Note: the PDK is modified. The flow below ran on ASAP7 with modified .lib files, in which the cells' delays, pin capacitances and power were randomly rescaled. The results are therefore not those of the original ASAP7. The other PDK files (.lef, .gds, wire RC) are unchanged.

===== config.mk =====
export PLATFORM = asap7
export DESIGN_NAME = lv_fv_gen
export DESIGN_NICKNAME = d
export VERILOG_FILES = /design/src/rtl/lv_fv_pkg.sv /design/src/rtl/lv_fv_pattern.sv /design/src/rtl/lv_fv_gen.sv
export SDC_FILE = /design/constraint.sdc
export NUM_CORES = 1
export LEC_CHECK = 0
export BC_NLDM_LIB_FILES = /design/modified/asap7sc7p5t_AO_RVT_FF_nldm_211120.lib /design/modified/asap7sc7p5t_INVBUF_RVT_FF_nldm_220122.lib /design/modified/asap7sc7p5t_OA_RVT_FF_nldm_211120.lib /design/modified/asap7sc7p5t_SIMPLE_RVT_FF_nldm_211120.lib /design/modified/asap7sc7p5t_SEQ_RVT_FF_nldm_220123.lib
export BUFFER_PORTS_ARGS = -buffer_cell BUFx2_ASAP7_75t_R
export CAP_MARGIN = 20
export CORE_MARGIN = 1.5
export CORE_UTILIZATION = 58
export CORNER = BC
export CTS_BUF_LIST = BUFx16f_ASAP7_75t_R
export DETAILED_ROUTE_END_ITERATION = 8
export HOLD_SLACK_MARGIN = 2.0
export PLACE_DENSITY = 0.9
export SYNTH_ARGS = -nofsm -noshare
export SYNTH_HDL_FRONTEND = slang
export SYNTH_SLANG_ARGS = --single-unit

===== constraint.sdc =====
# times in ps, capacitances in fF
create_clock -name clk -period 330 [get_ports clk]
set_clock_uncertainty 15 [all_clocks]
set_input_delay 16.5 -clock clk [delete_from_list [all_inputs] [get_ports clk]]
set_output_delay 16.5 -clock clk [all_outputs]
set_load 1 [all_outputs]

===== src/rtl/lv_fv_pkg.sv =====
// Shared types for the LV/FV/DV timing generator: pattern modes, FSM states, bar count.
package lv_fv_pkg;

  typedef enum logic [1:0] {
    MODE_SOLID = 2'd0,
    MODE_HRAMP = 2'd1,
    MODE_VRAMP = 2'd2,
    MODE_BARS  = 2'd3
  } mode_e;

  typedef enum logic [2:0] {
    ST_IDLE = 3'd0,
    ST_PRE  = 3'd1,
    ST_ACT  = 3'd2,
    ST_HBL  = 3'd3,
    ST_POST = 3'd4,
    ST_VBL  = 3'd5
  } state_e;

  localparam int BAR_COUNT = 8;

  function automatic int max_int(input int a, input int b);
    return (a > b) ? a : b;
  endfunction

endpackage


===== src/rtl/lv_fv_pattern.sv =====
// Maps (mode, h_cnt, v_cnt, solid) to a CH*DW pixel; one registered stage, zero when not valid.
// No backpressure; an optional stamp value overrides the pattern on its cycle.
module lv_fv_pattern
  import lv_fv_pkg::*;
#(
  parameter int DW    = 8,
  parameter int CH    = 3,
  parameter int H_ACT = 640,
  parameter int HW    = 10,
  parameter int VW    = 9
) (
  input  logic             clk,
  input  logic             rst,
  input  logic             vld,
  input  logic [1:0]       mode,
  input  logic [HW-1:0]    h_cnt,
  input  logic [VW-1:0]    v_cnt,
  input  logic [CH*DW-1:0] solid,
  input  logic             stamp_vld,
  input  logic [15:0]      stamp_dat,
  output logic [CH*DW-1:0] pix
);

  localparam int PW    = CH * DW;
  localparam int BAR_W = H_ACT / BAR_COUNT;

  logic [2:0]    bar;
  logic [DW-1:0] h_val;
  logic [DW-1:0] v_val;
  logic [PW-1:0] pat;
  logic [PW-1:0] pix_d;
  logic [PW-1:0] pix_q;

  assign bar   = 3'(h_cnt / HW'(BAR_W));
  assign h_val = DW'(h_cnt);
  assign v_val = DW'(v_cnt);

  // Bars cycle R/G/B weights: ch0 takes the MSB of the bar index, ch2 the LSB.
  for (genvar g = 0; g < CH; g++) begin : g_ch
    assign pat[g*DW +: DW] =
        (mode == MODE_SOLID) ? solid[g*DW +: DW] :
        (mode == MODE_HRAMP) ? h_val :
        (mode == MODE_VRAMP) ? v_val :
                               {DW{bar[2-(g%3)]}};
  end

  always_comb begin
    pix_d = '0;
    if (vld) begin
      pix_d = stamp_vld ? PW'(stamp_dat) : pat;
    end
  end

  always_ff @(posedge clk) begin
    if (!rst) begin
      pix_q <= '0;
    end else begin
      pix_q <= pix_d;
    end
  end

  assign pix = pix_q;

endmodule


===== src/rtl/lv_fv_gen.sv =====
// LV/FV/DV video timing and test-pattern source; LV_FV_GEN_FRAME_STAMP_EN puts frame_cnt on each sof pixel.
// All outputs registered, no backpressure; en is honoured only in IDLE and at the end of vertical blanking.
module lv_fv_gen
  import lv_fv_pkg::*;
#(
  parameter int DW      = 8,
  parameter int CH      = 3,
  parameter int H_ACT   = 640,
  parameter int H_BLANK = 160,
  parameter int V_ACT   = 480,
  parameter int FV_PRE  = 4,
  parameter int FV_POST = 4,
  parameter int V_BLANK = 32
) (
  input  logic             clk,
  input  logic             rst,
  input  logic             en,
  input  logic [1:0]       mode,
  input  logic [CH*DW-1:0] solid,
  output logic [CH*DW-1:0] pix,
  output logic             fv,
  output logic             lv,
  output logic             dv,
  output logic             sof,
  output logic             eol,
  output logic [15:0]      frame_cnt
);

  localparam int PW      = CH * DW;
  localparam int CNT_MAX = max_int(max_int(H_ACT, H_BLANK),
                                   max_int(max_int(FV_PRE, FV_POST), V_BLANK));
  localparam int CW      = $clog2(CNT_MAX + 1);
  localparam int VW      = $clog2(V_ACT + 1);

  localparam logic [CW-1:0] H_LAST    = CW'(H_ACT - 1);
  localparam logic [CW-1:0] HBL_LAST  = CW'(H_BLANK - 1);
  localparam logic [CW-1:0] PRE_LAST  = CW'(FV_PRE - 1);
  localparam logic [CW-1:0] POST_LAST = CW'(FV_POST - 1);
  localparam logic [CW-1:0] VBL_LAST  = CW'(V_BLANK - 1);
  localparam logic [VW-1:0] V_LAST    = VW'(V_ACT - 1);

  state_e        state_q, state_d;
  logic [CW-1:0] cnt_q, cnt_d;
  logic [VW-1:0] v_q, v_d;
  logic [1:0]    mode_q, mode_d;
  logic [PW-1:0] solid_q, solid_d;
  logic [15:0]   frame_cnt_q, frame_cnt_d;
  logic          fv_q, fv_d;
  logic          lv_q, lv_d;
  logic          sof_q, sof_d;
  logic          eol_q, eol_d;
  logic          stamp_vld;

  always_comb begin
    state_d     = state_q;
    cnt_d       = cnt_q + CW'(1);
    v_d         = v_q;
    mode_d      = mode_q;
    solid_d     = solid_q;
    frame_cnt_d = frame_cnt_q;
    case (state_q)
      ST_IDLE: begin
        cnt_d = '0;
        v_d   = '0;
        if (en) begin
          state_d = ST_PRE;
          mode_d  = mode;
          solid_d = solid;
        end
      end
      ST_PRE: begin
        if (cnt_q == PRE_LAST) begin
          state_d = ST_ACT;
          cnt_d   = '0;
          v_d     = '0;
        end
      end
      ST_ACT: begin
        if (cnt_q == H_LAST) begin
          cnt_d   = '0;
          state_d = (v_q == V_LAST) ? ST_POST : ST_HBL;
        end
      end
      ST_HBL: begin
        if (cnt_q == HBL_LAST) begin
          state_d = ST_ACT;
          cnt_d   = '0;
          v_d     = v_q + VW'(1);
        end
      end
      ST_POST: begin
        if (cnt_q == POST_LAST) begin
          state_d     = ST_VBL;
          cnt_d       = '0;
          frame_cnt_d = frame_cnt_q + 16'd1;
        end
      end
      ST_VBL: begin
        if (cnt_q == VBL_LAST) begin
          cnt_d = '0;
          if (en) begin
            state_d = ST_PRE;
            mode_d  = mode;
            solid_d = solid;
          end else begin
            state_d = ST_IDLE;
          end
        end
      end
      default: begin
        state_d = ST_IDLE;
        cnt_d   = '0;
      end
    endcase

    // Outputs are decoded from the next state so the registered copies line up with it.
    fv_d  = state_d inside {ST_PRE, ST_ACT, ST_HBL, ST_POST};
    lv_d  = (state_d == ST_ACT);
    sof_d = lv_d && (cnt_d == '0) && (v_d == '0);
    eol_d = lv_d && (cnt_d == H_LAST);
  end

  always_ff @(posedge clk) begin
    if (!rst) begin
      state_q     <= ST_IDLE;
      cnt_q       <= '0;
      v_q         <= '0;
      mode_q      <= '0;
      solid_q     <= '0;
      frame_cnt_q <= '0;
      fv_q        <= 1'b0;
      lv_q        <= 1'b0;
      sof_q       <= 1'b0;
      eol_q       <= 1'b0;
    end else begin
      state_q     <= state_d;
      cnt_q       <= cnt_d;
      v_q         <= v_d;
      mode_q      <= mode_d;
      solid_q     <= solid_d;
      frame_cnt_q <= frame_cnt_d;
      fv_q        <= fv_d;
      lv_q        <= lv_d;
      sof_q       <= sof_d;
      eol_q       <= eol_d;
    end
  end

`ifdef LV_FV_GEN_FRAME_STAMP_EN
  assign stamp_vld = sof_d;
`else
  assign stamp_vld = 1'b0;
`endif

  lv_fv_pattern #(
    .DW    (DW),
    .CH    (CH),
    .H_ACT (H_ACT),
    .HW    (CW),
    .VW    (VW)
  ) u_pattern (
    .clk       (clk),
    .rst       (rst),
    .vld       (lv_d),
    .mode      (mode_q),
    .h_cnt     (cnt_d),
    .v_cnt     (v_d),
    .solid     (solid_q),
    .stamp_vld (stamp_vld),
    .stamp_dat (frame_cnt_q),
    .pix       (pix)
  );

  assign fv        = fv_q;
  assign lv        = lv_q;
  assign dv        = lv_q;
  assign sof       = sof_q;
  assign eol       = eol_q;
  assign frame_cnt = frame_cnt_q;

endmodule


===== asap7_excerpts/config.mk =====
# Excerpt of asap7/config.mk
# The design's config.mk overrides what is set with ?=.
export DONT_USE_CELLS          = *x1p*_ASAP7* *xp*_ASAP7*
export DONT_USE_CELLS          += SDF* ICG*
export PLACE_DENSITY ?= 0.60
export MIN_ROUTING_LAYER       ?= M2
export MIN_CLK_ROUTING_LAYER   ?= M4
export MAX_ROUTING_LAYER       ?= M7

===== asap7_excerpts/tech.lef =====
# Excerpt of asap7/lef/asap7_tech_1x_201209.lef
LAYER M2
  TYPE ROUTING ;
  DIRECTION HORIZONTAL ;
  WIDTH 0.018 ;
  PITCH 0.045 0.036 ;
END M2
LAYER M3
  TYPE ROUTING ;
  DIRECTION VERTICAL ;
  PITCH 0.036 ;
  WIDTH 0.018 ;
END M3
LAYER M4
  TYPE ROUTING ;
  DIRECTION HORIZONTAL ;
  PITCH 0.048 ;
  WIDTH 0.024 ;
END M4
LAYER M5
  TYPE ROUTING ;
  DIRECTION VERTICAL ;
  PITCH 0.048 ;
  WIDTH 0.024 ;
END M5
LAYER M6
  TYPE ROUTING ;
  DIRECTION HORIZONTAL ;
  PITCH 0.064 ;
  WIDTH 0.032 ;
END M6
LAYER M7
  TYPE ROUTING ;
  DIRECTION VERTICAL ;
  PITCH 0.064 ;
  WIDTH 0.032 ;
  TYPE ROUTING ;
  DIRECTION VERTICAL ;
END M7
# Excerpt of asap7/lef/asap7sc7p5t_28_R_1x_220121a.lef
SITE asap7sc7p5t
  CLASS CORE ;
  SIZE 0.054 BY 0.270 ;
END asap7sc7p5t

===== asap7_excerpts/setRC.tcl =====
# Excerpt of asap7/setRC.tcl
# Resistance in kohm and capacitance in fF, per um of wire. Final timing uses extracted values instead.
set_layer_rc -layer M2 -resistance 4.62311E-02 -capacitance 1.84542E-01
set_layer_rc -layer M3 -resistance 3.63251E-02 -capacitance 1.53955E-01
set_layer_rc -layer M4 -resistance 2.03083E-02 -capacitance 1.89434E-01
set_layer_rc -layer M5 -resistance 1.93005E-02 -capacitance 1.71593E-01
set_layer_rc -layer M6 -resistance 1.18619E-02 -capacitance 1.76146E-01
set_layer_rc -layer M7 -resistance 1.25311E-02 -capacitance 1.47030E-01
set_wire_rc -signal -resistance 3.23151E-02 -capacitance 1.73323E-01
set_wire_rc -clock -resistance 5.13971E-02 -capacitance 1.44549E-01

===== asap7_excerpts/modified/cells.lib =====
/* Modified .lib (not the original ASAP7 values) */
/* An excerpt, not the whole library; the values are the modified ones that the flow read. It holds,
   for a selection of cell families, the type with the most total area after synthesis of run 1. It
   also covers part of the worst setup path after layout of run 1. Some of that path's arcs have
   their delay table, with only the index points near the path's slews and loads. Where several
   tables fit an arc's edges, the slowest sets its delay; tables that set no delay on this path are
   left out. Further tables are examples, with their first few index points only. Units and nominal
   conditions, the same in each file, are given once. Everything else is left out. */
/* /design/modified/asap7sc7p5t_AO_RVT_FF_nldm_211120.lib (modified) */
library (asap7sc7p5t_AO_RVT_FF_nldm_211120) {
  delay_model : table_lookup;
  capacitive_load_unit (1,ff);
  leakage_power_unit : "1pW";
  time_unit : "1ps";
  voltage_unit : "1V";
  input_threshold_pct_fall : 50;
  input_threshold_pct_rise : 50;
  nom_voltage : 0.77;
  output_threshold_pct_fall : 50;
  output_threshold_pct_rise : 50;
  slew_lower_threshold_pct_fall : 10;
  slew_lower_threshold_pct_rise : 10;
  slew_upper_threshold_pct_fall : 90;
  slew_upper_threshold_pct_rise : 90;
  lu_table_template (delay_template_7x7_x1) {
    variable_1 : input_net_transition;
    variable_2 : total_output_net_capacitance;
  }
  cell (AO21x1_ASAP7_75t_R) {
    area : 0.08748;
    leakage_power () {
      value : 54.13;
    }
    pin (Y) {
      direction : output;
      function : "(A1 * A2) + (B)";
      max_capacitance : 46.08;
    }
    pin (A1) {
      direction : input;
      capacitance : 0.936212;
      rise_capacitance : 0.936212;
      fall_capacitance : 0.923511;
    }
    pin (A2) {
      direction : input;
      capacitance : 0.957601;
      rise_capacitance : 0.957601;
      fall_capacitance : 0.957342;
    }
    pin (B) {
      direction : input;
      capacitance : 0.958039;
      rise_capacitance : 0.946495;
      fall_capacitance : 0.958039;
    }
  }
  cell (AO32x2_ASAP7_75t_R) {
    area : 0.13122;
    pin (Y) {
      direction : output;
      function : "(A1 * A2 * A3) + (B1 * B2)";
      max_capacitance : 92.16;
      timing () {
        related_pin : "B1";
        timing_sense : positive_unate;
        timing_type : combinational;
        when : "(A1 * A2 * !A3 * B2)";
        cell_fall (delay_template_7x7_x1) {
          index_1 ("5, 10");
          index_2 ("2.88, 5.76, 11.52");
          values ( \
            "23.5659, 27.3906, 33.8238", \
            "24.6669, 28.4949, 34.9569" \
          );
        }
      }
    }
    pin (A1) {
      direction : input;
      capacitance : 0.848502;
      rise_capacitance : 0.841544;
      fall_capacitance : 0.848502;
    }
    pin (A2) {
      direction : input;
      capacitance : 0.709011;
      rise_capacitance : 0.709011;
      fall_capacitance : 0.704447;
    }
    pin (A3) {
      direction : input;
      capacitance : 0.780995;
      rise_capacitance : 0.780995;
      fall_capacitance : 0.775528;
    }
    pin (B1) {
      direction : input;
      capacitance : 0.735912;
      rise_capacitance : 0.735912;
      fall_capacitance : 0.735674;
    }
    pin (B2) {
      direction : input;
      capacitance : 0.669883;
      rise_capacitance : 0.669883;
      fall_capacitance : 0.662676;
    }
  }
}
/* /design/modified/asap7sc7p5t_INVBUF_RVT_FF_nldm_220122.lib (modified) */
library (asap7sc7p5t_INVBUF_RVT_FF_nldm_211120) {
  lu_table_template (delay_template_7x7_x1) {
    variable_1 : input_net_transition;
    variable_2 : total_output_net_capacitance;
  }
  cell (BUFx2_ASAP7_75t_R) {
    area : 0.0729;
    leakage_power () {
      value : 49.5778;
    }
    pin (Y) {
      direction : output;
      function : "A";
      max_capacitance : 92.16;
      timing () {
        related_pin : "A";
        timing_sense : positive_unate;
        timing_type : combinational;
        cell_rise (delay_template_7x7_x1) {
          index_1 ("5, 10");
          index_2 ("1.44, 2.88");
          values ( \
            "8.46978, 9.99623", \
            "9.4875, 11.0101" \
          );
        }
      }
    }
    pin (A) {
      direction : input;
      capacitance : 0.859793;
      rise_capacitance : 0.859793;
      fall_capacitance : 0.859292;
    }
  }
  cell (INVx1_ASAP7_75t_R) {
    area : 0.04374;
    leakage_power () {
      value : 14.3511;
    }
    pin (Y) {
      direction : output;
      function : "!A";
      max_capacitance : 46.08;
      timing () {
        related_pin : "A";
        timing_sense : negative_unate;
        timing_type : combinational;
        cell_rise (delay_template_7x7_x1) {
          index_1 ("5, 10");
          index_2 ("0.72, 1.44, 2.88");
          values ( \
            "2.93439, 4.05016, 6.235", \
            "3.76945, 5.00027, 7.17527" \
          );
        }
      }
    }
    pin (A) {
      direction : input;
      capacitance : 0.69739;
      rise_capacitance : 0.697352;
      fall_capacitance : 0.69739;
    }
  }
}
/* /design/modified/asap7sc7p5t_OA_RVT_FF_nldm_211120.lib (modified) */
library (asap7sc7p5t_OA_RVT_FF_nldm_211120) {
  lu_table_template (delay_template_7x7_x1) {
    variable_1 : input_net_transition;
    variable_2 : total_output_net_capacitance;
  }
  power_lut_template (power_template_7x7_x1) {
    variable_1 : input_transition_time;
    variable_2 : total_output_net_capacitance;
  }
  cell (OA211x2_ASAP7_75t_R) {
    area : 0.11664;
    leakage_power () {
      value : 72.5142;
    }
    pin (Y) {
      direction : output;
      function : "(A1 * B * C) + (A2 * B * C)";
      max_capacitance : 92.16;
      timing () {
        related_pin : "A1";
        timing_sense : positive_unate;
        timing_type : combinational;
        cell_fall (delay_template_7x7_x1) {
          index_1 ("20, 40");
          index_2 ("1.44, 2.88");
          values ( \
            "20.6852, 22.9377", \
            "24.0008, 26.2968" \
          );
        }
      }
      internal_power () {
        related_pin : "C";
        when : "(!A1 * A2 * B)";
        rise_power (power_template_7x7_x1) {
          index_1 ("5, 10");
          index_2 ("1.44, 2.88, 5.76");
          values ( \
            "0.379737, 0.389665, 0.404944", \
            "0.376216, 0.385807, 0.401218" \
          );
        }
      }
    }
    pin (A1) {
      direction : input;
      capacitance : 0.746809;
      rise_capacitance : 0.740562;
      fall_capacitance : 0.746809;
    }
    pin (A2) {
      direction : input;
      capacitance : 0.787178;
      rise_capacitance : 0.786692;
      fall_capacitance : 0.787178;
    }
    pin (B) {
      direction : input;
      capacitance : 0.603083;
      rise_capacitance : 0.603083;
      fall_capacitance : 0.593802;
    }
    pin (C) {
      direction : input;
      capacitance : 0.61722;
      rise_capacitance : 0.61722;
      fall_capacitance : 0.606016;
    }
  }
}
/* /design/modified/asap7sc7p5t_SIMPLE_RVT_FF_nldm_211120.lib (modified) */
library (asap7sc7p5t_SIMPLE_RVT_FF_nldm_250407) {
  lu_table_template (delay_template_7x7) {
    variable_1 : input_net_transition;
    variable_2 : total_output_net_capacitance;
  }
  power_lut_template (power_template_7x7) {
    variable_1 : input_transition_time;
    variable_2 : total_output_net_capacitance;
  }
  cell (AND2x2_ASAP7_75t_R) {
    area : 0.08748;
    cell_leakage_power : 70.3699;
    leakage_power () {
      value : 70.3699;
    }
    pin (Y) {
      direction : output;
      function : "(A * B)";
      max_capacitance : 92.16;
    }
    pin (A) {
      direction : input;
      capacitance : 0.689943;
      rise_capacitance : 0.689943;
      fall_capacitance : 0.676168;
    }
    pin (B) {
      direction : input;
      capacitance : 0.703953;
      rise_capacitance : 0.70289;
      fall_capacitance : 0.703953;
    }
  }
  cell (AND2x4_ASAP7_75t_R) {
    area : 0.1458;
    pin (Y) {
      direction : output;
      function : "(A * B)";
      max_capacitance : 184.32;
      timing () {
        related_pin : "A";
        timing_sense : positive_unate;
        timing_type : combinational;
        cell_fall (delay_template_7x7) {
          index_1 ("40, 80, 160");
          index_2 ("2.88, 5.76");
          values ( \
            "19.0204, 20.8393", \
            "24.6875, 26.6444", \
            "32.8754, 35.0269" \
          );
        }
      }
    }
    pin (A) {
      direction : input;
      capacitance : 1.37651;
      rise_capacitance : 1.37651;
      fall_capacitance : 1.34893;
    }
    pin (B) {
      direction : input;
      capacitance : 1.32651;
      rise_capacitance : 1.32415;
      fall_capacitance : 1.32651;
    }
  }
  cell (MAJx2_ASAP7_75t_R) {
    area : 0.13122;
    cell_leakage_power : 90.0204;
    leakage_power () {
      value : 90.0204;
    }
    pin (Y) {
      direction : output;
      function : "(A * B) + (A * C) + (B * C)";
      max_capacitance : 92.16;
      timing () {
        related_pin : "A";
        timing_sense : positive_unate;
        timing_type : combinational;
        cell_rise (delay_template_7x7) {
          index_1 ("5, 10, 20");
          index_2 ("1.44, 2.88");
          values ( \
            "12.3919, 14.3091", \
            "13.4689, 15.3831", \
            "15.5993, 17.5079" \
          );
        }
      }
    }
    pin (A) {
      direction : input;
      capacitance : 0.81851;
      rise_capacitance : 0.81851;
      fall_capacitance : 0.818131;
    }
    pin (B) {
      direction : input;
      capacitance : 1.55087;
      rise_capacitance : 1.53717;
      fall_capacitance : 1.55087;
    }
    pin (C) {
      direction : input;
      capacitance : 1.33555;
      rise_capacitance : 1.33239;
      fall_capacitance : 1.33555;
    }
  }
  cell (NAND2x1_ASAP7_75t_R) {
    area : 0.08748;
    cell_leakage_power : 54.0369;
    leakage_power () {
      value : 54.0369;
    }
    pin (Y) {
      direction : output;
      function : "(!A) + (!B)";
      max_capacitance : 46.08;
      timing () {
        related_pin : "A";
        timing_sense : negative_unate;
        timing_type : combinational;
        cell_rise (delay_template_7x7) {
          index_1 ("5, 10, 20");
          index_2 ("0.72, 1.44, 2.88");
          values ( \
            "4.34277, 5.46403, 7.64361", \
            "5.26063, 6.38859, 8.58301", \
            "6.88481, 8.2269, 10.5078" \
          );
        }
      }
      internal_power () {
        related_pin : "B";
        rise_power (power_template_7x7) {
          index_1 ("5, 10");
          index_2 ("0.72, 1.44");
          values ( \
            "0.341869, 0.373774", \
            "0.311805, 0.339486" \
          );
        }
      }
    }
    pin (A) {
      direction : input;
      capacitance : 1.48899;
      rise_capacitance : 1.48899;
      fall_capacitance : 1.44253;
    }
    pin (B) {
      direction : input;
      capacitance : 1.49116;
      rise_capacitance : 1.48894;
      fall_capacitance : 1.49116;
    }
  }
  cell (NOR2x1_ASAP7_75t_R) {
    area : 0.08748;
    cell_leakage_power : 36.2396;
    leakage_power () {
      value : 36.2396;
    }
    pin (Y) {
      direction : output;
      function : "(!A * !B)";
      max_capacitance : 46.08;
      timing () {
        related_pin : "A";
        timing_sense : negative_unate;
        timing_type : combinational;
        cell_rise (delay_template_7x7) {
          index_1 ("5, 10, 20");
          index_2 ("0.72, 1.44");
          values ( \
            "5.62883, 7.19599", \
            "6.63989, 8.25707", \
            "7.94246, 9.87059" \
          );
        }
      }
    }
    pin (A) {
      direction : input;
      capacitance : 1.44896;
      rise_capacitance : 1.40016;
      fall_capacitance : 1.44896;
    }
    pin (B) {
      direction : input;
      capacitance : 1.46857;
      rise_capacitance : 1.46857;
      fall_capacitance : 1.46597;
    }
  }
  cell (OR4x1_ASAP7_75t_R) {
    area : 0.10206;
    cell_leakage_power : 34.145;
    leakage_power () {
      value : 34.145;
    }
    pin (Y) {
      direction : output;
      function : "(A) + (B) + (C) + (D)";
      max_capacitance : 46.08;
    }
    pin (A) {
      direction : input;
      capacitance : 0.84087;
      rise_capacitance : 0.84087;
      fall_capacitance : 0.838886;
    }
    pin (B) {
      direction : input;
      capacitance : 0.785466;
      rise_capacitance : 0.770744;
      fall_capacitance : 0.785466;
    }
    pin (C) {
      direction : input;
      capacitance : 0.783788;
      rise_capacitance : 0.767572;
      fall_capacitance : 0.783788;
    }
    pin (D) {
      direction : input;
      capacitance : 0.806967;
      rise_capacitance : 0.789338;
      fall_capacitance : 0.806967;
    }
  }
  cell (OR4x2_ASAP7_75t_R) {
    area : 0.11664;
    pin (Y) {
      direction : output;
      function : "(A) + (B) + (C) + (D)";
      max_capacitance : 92.16;
      timing () {
        related_pin : "C";
        timing_sense : positive_unate;
        timing_type : combinational;
        cell_fall (delay_template_7x7) {
          index_1 ("40, 80");
          index_2 ("5.76, 11.52");
          values ( \
            "32.4355, 38.5342", \
            "36.442, 42.6726" \
          );
        }
      }
    }
    pin (A) {
      direction : input;
      capacitance : 0.8409;
      rise_capacitance : 0.8409;
      fall_capacitance : 0.83943;
    }
    pin (B) {
      direction : input;
      capacitance : 0.785882;
      rise_capacitance : 0.770909;
      fall_capacitance : 0.785882;
    }
    pin (C) {
      direction : input;
      capacitance : 0.782954;
      rise_capacitance : 0.767343;
      fall_capacitance : 0.782954;
    }
    pin (D) {
      direction : input;
      capacitance : 0.806035;
      rise_capacitance : 0.788497;
      fall_capacitance : 0.806035;
    }
  }
  cell (OR5x1_ASAP7_75t_R) {
    area : 0.11664;
    pin (Y) {
      direction : output;
      function : "(A) + (B) + (C) + (D) + (E)";
      max_capacitance : 46.08;
      timing () {
        related_pin : "D";
        timing_sense : positive_unate;
        timing_type : combinational;
        cell_fall (delay_template_7x7) {
          index_1 ("10, 20, 40");
          index_2 ("2.88, 5.76, 11.52, 23.04");
          values ( \
            "28.5911, 34.6287, 45.0783, 64.4585", \
            "29.7628, 35.8015, 46.2565, 65.6401", \
            "31.7844, 37.8287, 48.2973, 67.6901" \
          );
        }
      }
    }
    pin (A) {
      direction : input;
      capacitance : 0.726195;
      rise_capacitance : 0.726195;
      fall_capacitance : 0.723758;
    }
    pin (B) {
      direction : input;
      capacitance : 0.668772;
      rise_capacitance : 0.654188;
      fall_capacitance : 0.668772;
    }
    pin (C) {
      direction : input;
      capacitance : 0.666207;
      rise_capacitance : 0.650915;
      fall_capacitance : 0.666207;
    }
    pin (D) {
      direction : input;
      capacitance : 0.666726;
      rise_capacitance : 0.650246;
      fall_capacitance : 0.666726;
    }
    pin (E) {
      direction : input;
      capacitance : 0.718911;
      rise_capacitance : 0.701381;
      fall_capacitance : 0.718911;
    }
  }
  cell (XNOR2x2_ASAP7_75t_R) {
    area : 0.16038;
    cell_leakage_power : 87.9881;
    leakage_power () {
      value : 87.9881;
    }
    pin (Y) {
      direction : output;
      function : "(A * B) + (!A * !B)";
      max_capacitance : 92.16;
      timing () {
        related_pin : "A";
        timing_sense : non_unate;
        timing_type : combinational;
        cell_rise (delay_template_7x7) {
          index_1 ("5, 10, 20");
          index_2 ("1.44, 2.88, 5.76");
          values ( \
            "18.6618, 20.7024, 24.3662", \
            "19.7016, 21.7472, 25.4072", \
            "21.5216, 23.5645, 27.234" \
          );
        }
      }
    }
    pin (A) {
      direction : input;
      capacitance : 1.37444;
      rise_capacitance : 1.3663;
      fall_capacitance : 1.37444;
    }
    pin (B) {
      direction : input;
      capacitance : 1.28821;
      rise_capacitance : 1.28821;
      fall_capacitance : 1.16614;
    }
  }
}
/* /design/modified/asap7sc7p5t_SEQ_RVT_FF_nldm_220123.lib (modified) */
library (asap7sc7p5t_SEQ_RVT_FF_nldm_220123) {
  lu_table_template (delay_template_7x7) {
    variable_1 : input_net_transition;
    variable_2 : total_output_net_capacitance;
  }
  power_lut_template (passive_power_template_7x1) {
    variable_1 : input_transition_time;
  }
  cell (DFFHQNx1_ASAP7_75t_R) {
    area : 0.2916;
    leakage_power () {
      value : 72.335;
    }
    pin (QN) {
      direction : output;
      function : "IQN";
      max_capacitance : 46.08;
      timing () {
        related_pin : "CLK";
        timing_sense : non_unate;
        timing_type : rising_edge;
        cell_fall (delay_template_7x7) {
          index_1 ("5, 10");
          index_2 ("2.88, 5.76");
          values ( \
            "39.0716, 47.4", \
            "40.5093, 48.8368" \
          );
        }
      }
    }
    pin (CLK) {
      direction : input;
      capacitance : 0.678613;
      rise_capacitance : 0.672684;
      fall_capacitance : 0.678613;
      internal_power () {
        when : "(!D * !QN)";
        fall_power (passive_power_template_7x1) {
          index_1 ("5, 10, 20");
          values ( \
            "1.04381, 1.03539, 1.02789" \
          );
        }
      }
    }
    pin (D) {
      direction : input;
      capacitance : 0.807755;
      rise_capacitance : 0.807755;
      fall_capacitance : 0.805033;
    }
    ff (IQN,IQNN) {
      clocked_on : "CLK";
      next_state : "!D";
    }
  }
}

(results with the modified .lib)
== Use of the excerpt's cells after synthesis of run 1 ==
{| class="wikitable"
|+ Instances and area
! library cell !! number !! area of all instances (um^2)
|-
| DFFHQNx1 || 92 || 26.827
|-
| NAND2x1 || 64 || 5.599
|-
| OA211x2 || 46 || 5.365
|-
| AND2x2 || 38 || 3.324
|-
| INVx1 || 64 || 2.799
|-
| AO21x1 || 29 || 2.537
|-
| BUFx2 || 34 || 2.479
|-
| OR4x1 || 22 || 2.245
|-
| XNOR2x2 || 13 || 2.085
|-
| NOR2x1 || 9 || 0.787
|-
| OR5x1 || 5 || 0.583
|-
| AO32x2 || 2 || 0.262
|-
| AND2x4 || 1 || 0.146
|-
| MAJx2 || 1 || 0.131
|-
| OR4x2 || 1 || 0.117
|-
| other types (21) || 144 || 16.417
|-
| total || 565 || 71.704
|}

== Worst setup path after layout of run 1, arc by arc ==
Loads are pin plus wire capacitance. Wire resistance can move a delay away from a plain table lookup.

* Path kind: reg2reg
* Launch clock arrival: 28.3 ps

{| class="wikitable"
|+ Arcs
! library cell !! arc !! edge in and out !! wire delay to the input (ps) !! input slew (ps) !! fanout !! output load (fF) !! arc delay (ps) !! arrival at the output (ps)
|-
| DFFHQNx1 || CLK -> QN || rise -> fall || 0.0 || 7.3 || 5 || 5.54 || 47.2 || 75.5
|-
| OR5x1 || D -> Y || fall -> fall || 0.6 || 36.2 || 8 || 8.99 || 42.2 || 118.3
|-
| OR4x2 || C -> Y || fall -> fall || 1.8 || 40.4 || 7 || 6.47 || 32.8 || 152.9
|-
| AO32x2 || B2 -> Y || fall -> fall || 0.4 || 19.3 || 3 || 3.98 || 28.7 || 182.0
|-
| OR3x1 || A -> Y || fall -> fall || 0.4 || 14.6 || 10 || 12.45 || 35.4 || 217.9
|-
| AND2x4 || A -> Y || fall -> fall || 0.8 || 48.8 || 3 || 2.53 || 20.0 || 238.6
|-
| AO221x1 || A2 -> Y || fall -> fall || 0.1 || 6.3 || 1 || 0.93 || 18.3 || 257.1
|-
| AO32x2 || B1 -> Y || fall -> fall || 0.1 || 8.6 || 8 || 8.24 || 30.1 || 287.3
|-
| OA211x2 || A1 -> Y || fall -> fall || 1.8 || 24.8 || 1 || 1.05 || 20.9 || 310.0
|}

* Arrival time: 310.1 ps
* Required time: 337.6 ps
* Setup slack: 27.5 ps

(results with the modified .lib)
==> flow_summary.json, run 1 <==
{
  "final-setup-viol-count": 0,
  "postSynthAreaPerCell_um2": 0.1269,
  "critPathLaunchType": "flip-flop",
  "postCtsHoldBufs": 78,
  "gp_congestion": 0.5909,
  "clk_pin_slew_worst_paths_ps": 10,
  "dr.pass1.iters": 4,
  "worst_slew_pin_slew_ps": 131.1,
  "crit_path_end_kind": "flip-flop",
  "grt_pass1_vias": 5445,
  "antenna_left": 0,
  "ys_ff_latch": 92,
  "rows": 40,
  "status": "completed",
  "vias_per_cell": 7.518,
  "port_buffers": 73,
  "fill_cells": 502,
  "crit_path_max_fanout": 10,
  "drive_above_1_share_pct": 44.62,
  "critical_path_class": "reg -> reg",
  "die_area_um2": 199.3,
  "cts.sinks": 92,
  "cp.arrival_ps": 310,
  "reg2reg_from": "cnt_q[3]$_SDFF_PN0_",
  "antennaDiodeCount": 0,
  "ios": 74,
  "crit_required_ps": 338,
  "max_freq_mhz": 3306,
  "synth_top_area_share_pct": 37.41,
  "routedWlPerCell_um": 2.165,
  "layout_common_cells": "BUFx2, DFFHQNx1, INVx1, NAND2x1, OA211x2",
  "core_um2": 119.6,
  "power_leakage_uw": 0.03372,
  "synthTopCellsByArea": "DFFHQNx1, NAND2x1, OA211x2",
  "die_x_um": 14.12,
  "drc_errors": 0,
  "min_path_type": "in -> reg",
  "syn2layout_area_growth_pct": 21.82,
  "numCtsBuffers": 9,
  "syn-cell-area_um2": 71.70,
  "final_common_cell": "BUFx2",
  "synth.distinct_cells": 36,
  "dr_wl_m4_um": 206,
  "postCtsSetupBuffers": 0,
  "clock_latency_ps": 30,
  "synth_top_cell_by_area": "DFFHQNx1",
  "dr_wl_m3_um": 869,
  "ys_seq_area_share_pct": 37.41,
  "timing.setup.tns_ps": 0,
  "syn-num-nets": 594,
  "crit_path_start": "cnt_q[3]$_SDFF_PN0_",
  "worst_slack_ps": 27.49,
  "finalCritPeriodShare_pct": 91.67,
  "dp_hpwl_um": 1074,
  "finalWirelength_um": 1702,
  "ys_warn_count": 1,
  "cts_resized": 0,
  "drt-m2-wl_um": 543,
  "clk_path_buf_depth": 2,
  "initial_core_util_pct": 59.98,
  "h-tree-depth": 3,
  "worstHoldStart": "solid[18]",
  "drv_slew": 0,
  "grt_pass1_wl_um": 2722,
  "drt_iter0_drc": 195,
  "min_period_ps": 302.5,
  "cts_tree": "built",
  "dieHeight_um": 14.12,
  "grt_util_all_layers_pct": 10.61,
  "maxSlewHeadroom_pct": 59.02,
  "maxCapViolCount": 0,
  "cts_root_buf": "BUFx16f",
  "synthCells": 565,
  "hold_viol": 0,
  "grt_start_max_net_pins": 66,
  "nNetsFinal": 730,
  "grt_overflow": 0,
  "dr_total_vias": 5909,
  "power.density_nw_per_um2": 15270,
  "dp_slack_ps": 34.81,
  "rsz0062_at_grt": "no",
  "ir_drop_uv": 10420
}
==> worst max-delay path: stages (launching register included) <==
cell and delay [ps]:
DFFHQNx1 47, OR5x1 42, OR4x2 33, AO32x2 29, OR3x1 35, AND2x4 20
AO221x1 18, AO32x2 30, OA211x2 21
==> cell families (layout without fill, tap and decap cells) <==
group,Yosys count,in the layout,share of synthesized area [%]
xor+xnor,15,15,3.355
flops,92,92,37.41
buf+inv,102,243,7.971
compound gates,144,144,23.51
fa+ha+maj,1,1,0.1830
simple gates,211,211,27.57
==> layout make-up <==
type	count	area [um^2]	area share, %
Clock buffer	9	2.887	3.305
Sequential cell	92	26.83	30.71
Timing Repair Buffer	162	12.03	13.77
Inverter	65	2.858	3.272
Multi-Input combinational cell	371	39.16	44.83
Tap cell	80	2.333	2.671
Clock inverter	7	1.254	1.435
==> metal layers <==
metal | share of wire, % | track usage (%)
M2 | 32 | 21.87
M3 | 51 | 22.77
M4 | 12 | 3.247
M5 | 4.8 | 3.601
M6 | 0 | 0
M7 | 0 | 0
==> synth_stat cells (all sizes together) <==
cell type / instances
AND2: 39
AND3: 26
AND4: 3
AND5: 2
AO21: 29
AO211: 1
AO22: 1
AO221: 1
AO32: 6
AOI21: 8
AOI211: 2
AOI22: 1
AOI221: 10
BUF: 37
DFFHQN: 92
INV: 65
MAJ: 1
NAND2: 64
NAND3: 5
NOR2: 9
NOR3: 4
OA21: 21
OA211: 46
OAI21: 18
OR2: 10
OR3: 21
OR4: 23
OR5: 5
XNOR2: 13
XOR2: 2
==> power breakdown <==
part | switching, uW | leakage, uW | internal (uW) | total (uW)
Sequential | 18.0 | 0.00723 | 628 | 646
Clock | 240 | 0.00192 | 276 | 517
Combinational | 89.3 | 0.0246 | 81.9 | 171
Total | 348 | 0.0337 | 986 | 1330
==> registers in the layout, indices dropped and copies added (netlist names) <==
register / cells
v_q: 9
u_pattern.pix: 24
fv: 1
mode_q: 2
cnt_q: 10
frame_cnt: 16
eol: 1
solid_q: 24
dv: 1
state_q: 3
sof: 1
==> stage by stage <==
step	hold slack (ps)	std cells	util, %	instance area (um^2)	power, uW
3_3_place_gp	17.16	692	64.84	77.52	796.3
2_1_floorplan	0.9509	565	-	71.70	781.3
6_report	8.467	786	73.06	87.35	1334
4_1_cts	7.875	786	73.06	87.35	1330
3_5_place_dp	17.25	692	64.84	77.52	797.4
5_1_grt	9.532	786	73.06	87.35	1352
==> worst paths after layout <==
check / endpoint / slack [ps] / cells past startpoint
setup / recovery: u_pattern.pix[19]$_SDFF_PN0_ / 27 / 8
hold reg to reg: frame_cnt[14]$_SDFFE_PN0P_ / 30 / 2
setup reg to reg: u_pattern.pix[19]$_SDFF_PN0_ / 27 / 8
hold / removal: solid_q[18]$_SDFFE_PN0P_ / 8 / 5
Note: power is estimated with default switching activity, not from simulation.
==> inputs of run 2 (changes only) <==
--- a/config.mk
+++ b/config.mk
@@ -9,12 +9,12 @@
 export BUFFER_PORTS_ARGS = -buffer_cell BUFx2_ASAP7_75t_R
 export CAP_MARGIN = 20
 export CORE_MARGIN = 1.5
-export CORE_UTILIZATION = 58
+export CORE_UTILIZATION = 60
 export CORNER = BC
-export CTS_BUF_LIST = BUFx16f_ASAP7_75t_R
+export CTS_BUF_LIST = BUFx8_ASAP7_75t_R
 export DETAILED_ROUTE_END_ITERATION = 8
 export HOLD_SLACK_MARGIN = 2.0
-export PLACE_DENSITY = 0.9
+export PLACE_DENSITY = 0.92
 export SYNTH_ARGS = -nofsm -noshare
 export SYNTH_HDL_FRONTEND = slang
 export SYNTH_SLANG_ARGS = --single-unit
(results with the modified .lib)
==> flow_summary.json, run 2 (synthesis results as in run 1) <==
{
  "power.density_nw_per_um2": 13420,
  "port_buffers": 73,
  "ff2ff_path_depth": 8,
  "numCtsBuffers": 9,
  "critPathLaunchType": "flip-flop",
  "min_period_ps": 300.6,
  "crit_top_cell": "AO32x2",
  "clk_path_buf_depth": 2,
  "clock_power_share_pct": 29.5,
  "critical_path_class": "reg -> reg",
  "hold_depth": 5,
  "slowest_delay_ps": 46,
  "reg2reg_from": "cnt_q[3]$_SDFF_PN0_",
  "cts_tree": "built",
  "drive_above_1_share_pct": 44.41,
  "layout_common_cells": "BUFx2, DFFHQNx1, INVx1, NAND2x1, OA211x2",
  "timing.setup.tns_ps": 0,
  "grt_overflow": 0,
  "r2r_end": "u_pattern.pix[19]$_SDFF_PN0_",
  "dr.pass1.iters": 4,
  "status": "completed",
  "ios": 74,
  "core_um2": 117.8,
  "crit_path_max_fanout": 10,
  "cp_cell_sequence": "OR5x1, OR4x2, AO32x2, OR3x1, AND2x4, AO221x1, AO32x2, OA211x2",
  "crit_required_ps": 341,
  "netSwitchingPower_uw": 302.3,
  "worstHoldStart": "solid[18]",
  "grt_pass1_wl_um": 2578,
  "finalCritPeriodShare_pct": 91.08,
  "routed.top_layer": "M6",
  "gp_congestion": 0.5904,
  "worst_slack_ps": 29.43,
  "cp.arrival_ps": 311,
  "clk_pin_slew_worst_paths_ps": 12,
  "power_leakage_uw": 0.03284,
  "worst_slew_pin_slew_ps": 121.2,
  "cp.buffers_inverters": 0,
  "switching_share_pct": 26.23,
  "final_common_cell": "BUFx2",
  "final-setup-viol-count": 0,
  "cts.sinks": 92,
  "drv_slew": 0,
  "crit_path_end_kind": "flip-flop",
  "die_x_um": 13.93,
  "rows": 40,
  "dr_wl_m3_um": 820,
  "dr_wl_m4_um": 191,
  "critical_path.top_delay_family": "simple AND/OR/NAND/NOR gates",
  "vias_per_cell": 7.447,
  "grt_util_all_layers_pct": 10.03,
  "dieHeight_um": 13.93,
  "maxCapViolCount": 0,
  "comb_power_share_pct": 15.0,
  "holdPathEnd": "solid_q[18]$_SDFFE_PN0P_",
  "grt_pass1_vias": 5368,
  "finalWirelength_um": 1618,
  "antennaDiodeCount": 0,
  "dp_hpwl_um": 1102,
  "fin_area_um2": 85.88,
  "die_area_um2": 194.1,
  "hold_viol": 0,
  "grt_start_max_net_pins": 66,
  "drc_errors": 0,
  "syn2layout_area_growth_pct": 19.76,
  "r2r_slack_ps": 29,
  "cts_resized": 0,
  "drt-m2-wl_um": 546,
  "clock_latency_ps": 31,
  "routedWlPerCell_um": 2.056,
  "antenna_left": 0,
  "initial_core_util_pct": 60.87,
  "dp_slack_ps": 34.14,
  "cp_slowest_cell": "DFFHQNx1",
  "maxSlewHeadroom_pct": 62.11,
  "dr_total_vias": 5861,
  "max_freq_mhz": 3327,
  "cts_root_buf": "BUFx8",
  "min_path_type": "in -> reg",
  "fin_util_pct": 72.90,
  "drt_iter0_drc": 156,
  "rsz0062_at_grt": "no",
  "h-tree-depth": 3,
  "dpl-instance-area_um2": 77.61,
  "ir_drop_uv": 7569,
  "seqPwrFrac_pct": 55.5,
  "nNetsFinal": 731,
  "intPower_uw": 850.3
}
-- run 2: cell types whose count changed in the layout (fill, tap and decap cells not counted) --
cell / before / now
INVx4: 0 / 2
INVx5: 1 / 0
BUFx3: 10 / 11
CKINVDCx6p67: 0 / 1
INVx2: 3 / 1
INVx1: 64 / 66
BUFx16f: 9 / 0
BUFx8: 0 / 9
CKINVDCx8: 2 / 1
CKINVDCx5p33: 1 / 0
-- run 2: cell type report --
cell class                      count  area (um^2)
Sequential cell                    92        26.83
Inverter                           65        2.858
Clock buffer                        9        1.575
Tap cell                           80        2.333
Multi-Input combinational cell    371        39.16
Timing Repair Buffer              163        12.12
Fill cell                         482        31.93
Clock inverter                      7        1.006
-- run 2: how the worst max path moves through the flow --
stage / start / end / slack, ps / cells past startpoint
after floorplan: cnt_q[1]$_SDFF_PN0_ / u_pattern.pix[23]$_SDFF_PN0_ / 55 / 10
after CTS: cnt_q[3]$_SDFF_PN0_ / u_pattern.pix[23]$_SDFF_PN0_ / 35 / 8
after global placement: cnt_q[3]$_SDFF_PN0_ / u_pattern.pix[23]$_SDFF_PN0_ / 39 / 8
after detailed placement: cnt_q[3]$_SDFF_PN0_ / u_pattern.pix[19]$_SDFF_PN0_ / 34 / 8
after global routing: cnt_q[3]$_SDFF_PN0_ / u_pattern.pix[19]$_SDFF_PN0_ / 27 / 8
final: cnt_q[3]$_SDFF_PN0_ / u_pattern.pix[19]$_SDFF_PN0_ / 29 / 8
-- run 2: repair_timing --
action	4_1_cts	5_1_grt
hold endpoints to repair	26	0
hold buffers	78	0
setup buffers	0	0
-- run 2: through the flow --
stage | cells | hold WS [ps] | total power, uW
floorplan | 565 | 0.9509 | 781.3
global placement | 693 | 17.15 | 796.0
detailed placement | 693 | 17.22 | 797.4
CTS | 787 | 6.737 | 1151
global route | 787 | 7.552 | 1169
finish | 787 | 7.414 | 1153
-- run 2: routing by layer --
layer  track usage, %  vias to the layer above
M2              21.65                     3029
M3              21.21                      517
M1                  -                     2229
M4              2.581                       84
M5              3.089                        2
M7                  0                        -
M6                  0                        0
-- run 2: power by group through the flow --
stage / Sequential (uW) / Combinational [uW] / Clock [uW]
after global placement: 657 / 139 / 0
after CTS: 640 / 168 / 342
final: 640 / 172 / 340
after global routing: 640 / 177 / 352
after floorplan: 654 / 127 / 0
after detailed placement: 657 / 140 / 0
-- run 2: worst reg2reg max path: stages (launching register included) --
cell      delay, ps
DFFHQNx1         46
OR5x1            42
OR4x2            34
AO32x2           29
OR3x1            35
AND2x4           22
AO221x1          19
AO32x2           30
OA211x2          23
==> inputs of run 3 (changes only) <==
--- a/config.mk
+++ b/config.mk
@@ -14,7 +14,7 @@
 export CTS_BUF_LIST = BUFx8_ASAP7_75t_R
 export DETAILED_ROUTE_END_ITERATION = 8
 export HOLD_SLACK_MARGIN = 2.0
-export PLACE_DENSITY = 0.92
+export PLACE_DENSITY = 0.82
 export SYNTH_ARGS = -nofsm -noshare
 export SYNTH_HDL_FRONTEND = slang
 export SYNTH_SLANG_ARGS = --single-unit
(results with the modified .lib)
==> flow_summary.json, run 3 (synthesis results as in run 1) <==
{
  "min_period_ps": 307.9,
  "layout_common_cells": "BUFx2, DFFHQNx1, INVx1, NAND2x1, OA211x2",
  "p_total_uw": 1150,
  "crit_path_end_kind": "flip-flop",
  "worst_slack_ps": 22.10,
  "antenna_left": 0,
  "cp_cell_sequence": "OR5x1, OR4x2, AO32x2, OR3x1, BUFx3, AND3x1, OR2x2, AO32x2, OA211x2",
  "die_area_um2": 194.1,
  "clk_path_buf_depth": 2,
  "drt_iter0_drc": 133,
  "port_buffers": 73,
  "worstHoldStart": "solid[15]",
  "power.density_nw_per_um2": 13420,
  "postCtsSetupBuffers": 0,
  "grt_start_max_net_pins": 66,
  "min_path_type": "in -> reg",
  "drc_errors": 0,
  "grt_util_all_layers_pct": 9.719,
  "clk_pin_slew_worst_paths_ps": 15,
  "maxCapViolCount": 0,
  "r2r_slack_ps": 22,
  "finalWirelength_um": 1549,
  "final-setup-viol-count": 0,
  "maxSlewHeadroom_pct": 55.57,
  "ios": 74,
  "cp.arrival_ps": 319,
  "ir_drop_uv": 9581,
  "gp_congestion": 0.5787,
  "power_leakage_uw": 0.03275,
  "core_um2": 117.8,
  "routedWlPerCell_um": 1.973,
  "numCtsBuffers": 9,
  "syn2layout_area_growth_pct": 19.56,
  "final_common_cell": "BUFx2",
  "hold_depth": 5,
  "worst_slew_pin_slew_ps": 142.2,
  "h-tree-depth": 3,
  "finalCritPeriodShare_pct": 93.30,
  "hold_viol": 0,
  "grt_pass1_vias": 5183,
  "dp_hpwl_um": 1101,
  "crit_path_max_fanout": 12,
  "timing.setup.tns_ps": 0,
  "rows": 40,
  "critPathLaunchType": "flip-flop",
  "r2r_end": "u_pattern.pix[21]$_SDFF_PN0_",
  "critical_path_class": "reg -> reg",
  "post-place-cells": 692,
  "ff2ff_path_depth": 9,
  "antennaDiodeCount": 0,
  "crit_required_ps": 341,
  "fill_cells": 566,
  "nNetsFinal": 730,
  "hold_slack_ps": 6.590,
  "finalNonFillerCells": 785,
  "max_freq_mhz": 3248,
  "die_x_um": 13.93,
  "dieHeight_um": 13.93,
  "crit_top_cell": "AO32x2",
  "clock_latency_ps": 32,
  "dp_slack_ps": 25.63,
  "drv_slew": 0,
  "grt_overflow": 0,
  "drive_above_1_share_pct": 44.54,
  "rsz0062_at_grt": "no",
  "dr.pass1.iters": 4,
  "cp_slowest_cell": "DFFHQNx1",
  "cts_root_buf": "BUFx8",
  "slowest_delay_ps": 50,
  "grt_pass1_wl_um": 2490,
  "reg2reg_from": "cnt_q[2]$_SDFF_PN0_",
  "status": "completed",
  "cts_tree": "built",
  "cts.sinks": 92,
  "initial_core_util_pct": 60.87,
  "vias_per_cell": 7.205,
  "dr_total_vias": 5656,
  "holdPathEnd": "solid_q[15]$_SDFFE_PN0P_"
}
==> run 3: what timing repair did <==
| item | CTS | global route |
|---|---|---|
| hold buffers | 78 | 0 |
| hold endpoints to repair | 26 | 0 |
| gates resized for setup | 0 | 0 |
==> run 3: cell type report <==
class | count | area, um^2 | share of cell area [%]
multi-input combinational | 371 | 39.16 | 45.68
clock inverter | 6 | 0.9477 | 1.105
timing repair buffer | 162 | 12.03 | 14.03
sequential | 92 | 26.83 | 31.29
clock buffer | 9 | 1.575 | 1.837
inverter | 65 | 2.858 | 3.333
tap | 80 | 2.333 | 2.721
==> run 3: worst max-delay path: cells and delay by family, from the launching register on <==
kind                   cells  cell delay (ps)
and+or+nand+nor            5              132
AOI/OAI and AO/OA          3               78
DFF                        1               50
buffers and inverters      1               20
==> run 3: stage by stage <==
step / util [%] / cell area [um^2]
final: 72.77 / 85.73
after global routing: 72.77 / 85.73
after CTS: 72.77 / 85.73
after detailed placement: 65.80 / 77.52
after global placement: 65.80 / 77.52
after floorplan: - / 71.70
==> run 3: worst max path at each step <==
stage                     slack, ps                      endpoint                 from  cells after the start
final                            22  u_pattern.pix[21]$_SDFF_PN0_  cnt_q[2]$_SDFF_PN0_                      9
after global routing             18  u_pattern.pix[23]$_SDFF_PN0_  cnt_q[2]$_SDFF_PN0_                      9
after CTS                        27  u_pattern.pix[23]$_SDFF_PN0_  cnt_q[2]$_SDFF_PN0_                      9
after detailed placement         26  u_pattern.pix[23]$_SDFF_PN0_  cnt_q[2]$_SDFF_PN0_                      9
after global placement           29  u_pattern.pix[23]$_SDFF_PN0_  cnt_q[2]$_SDFF_PN0_                      9
after floorplan                  55  u_pattern.pix[23]$_SDFF_PN0_  cnt_q[1]$_SDFF_PN0_                     10
==> run 3: where the power goes <==
part	internal [uW]	switching, uW
clock	143	196
sequential	624	15.8
combinational	81.1	89.5
==> run 3: layer usage <==
metal	vias up	GRT usage (%)	wire (um)
M5	0	2.776	42
M3	388	20.02	775
M4	52	2.764	170
M7	-	0	0
M2	2990	21.56	560
M1	2226	-	-
M6	0	0	0
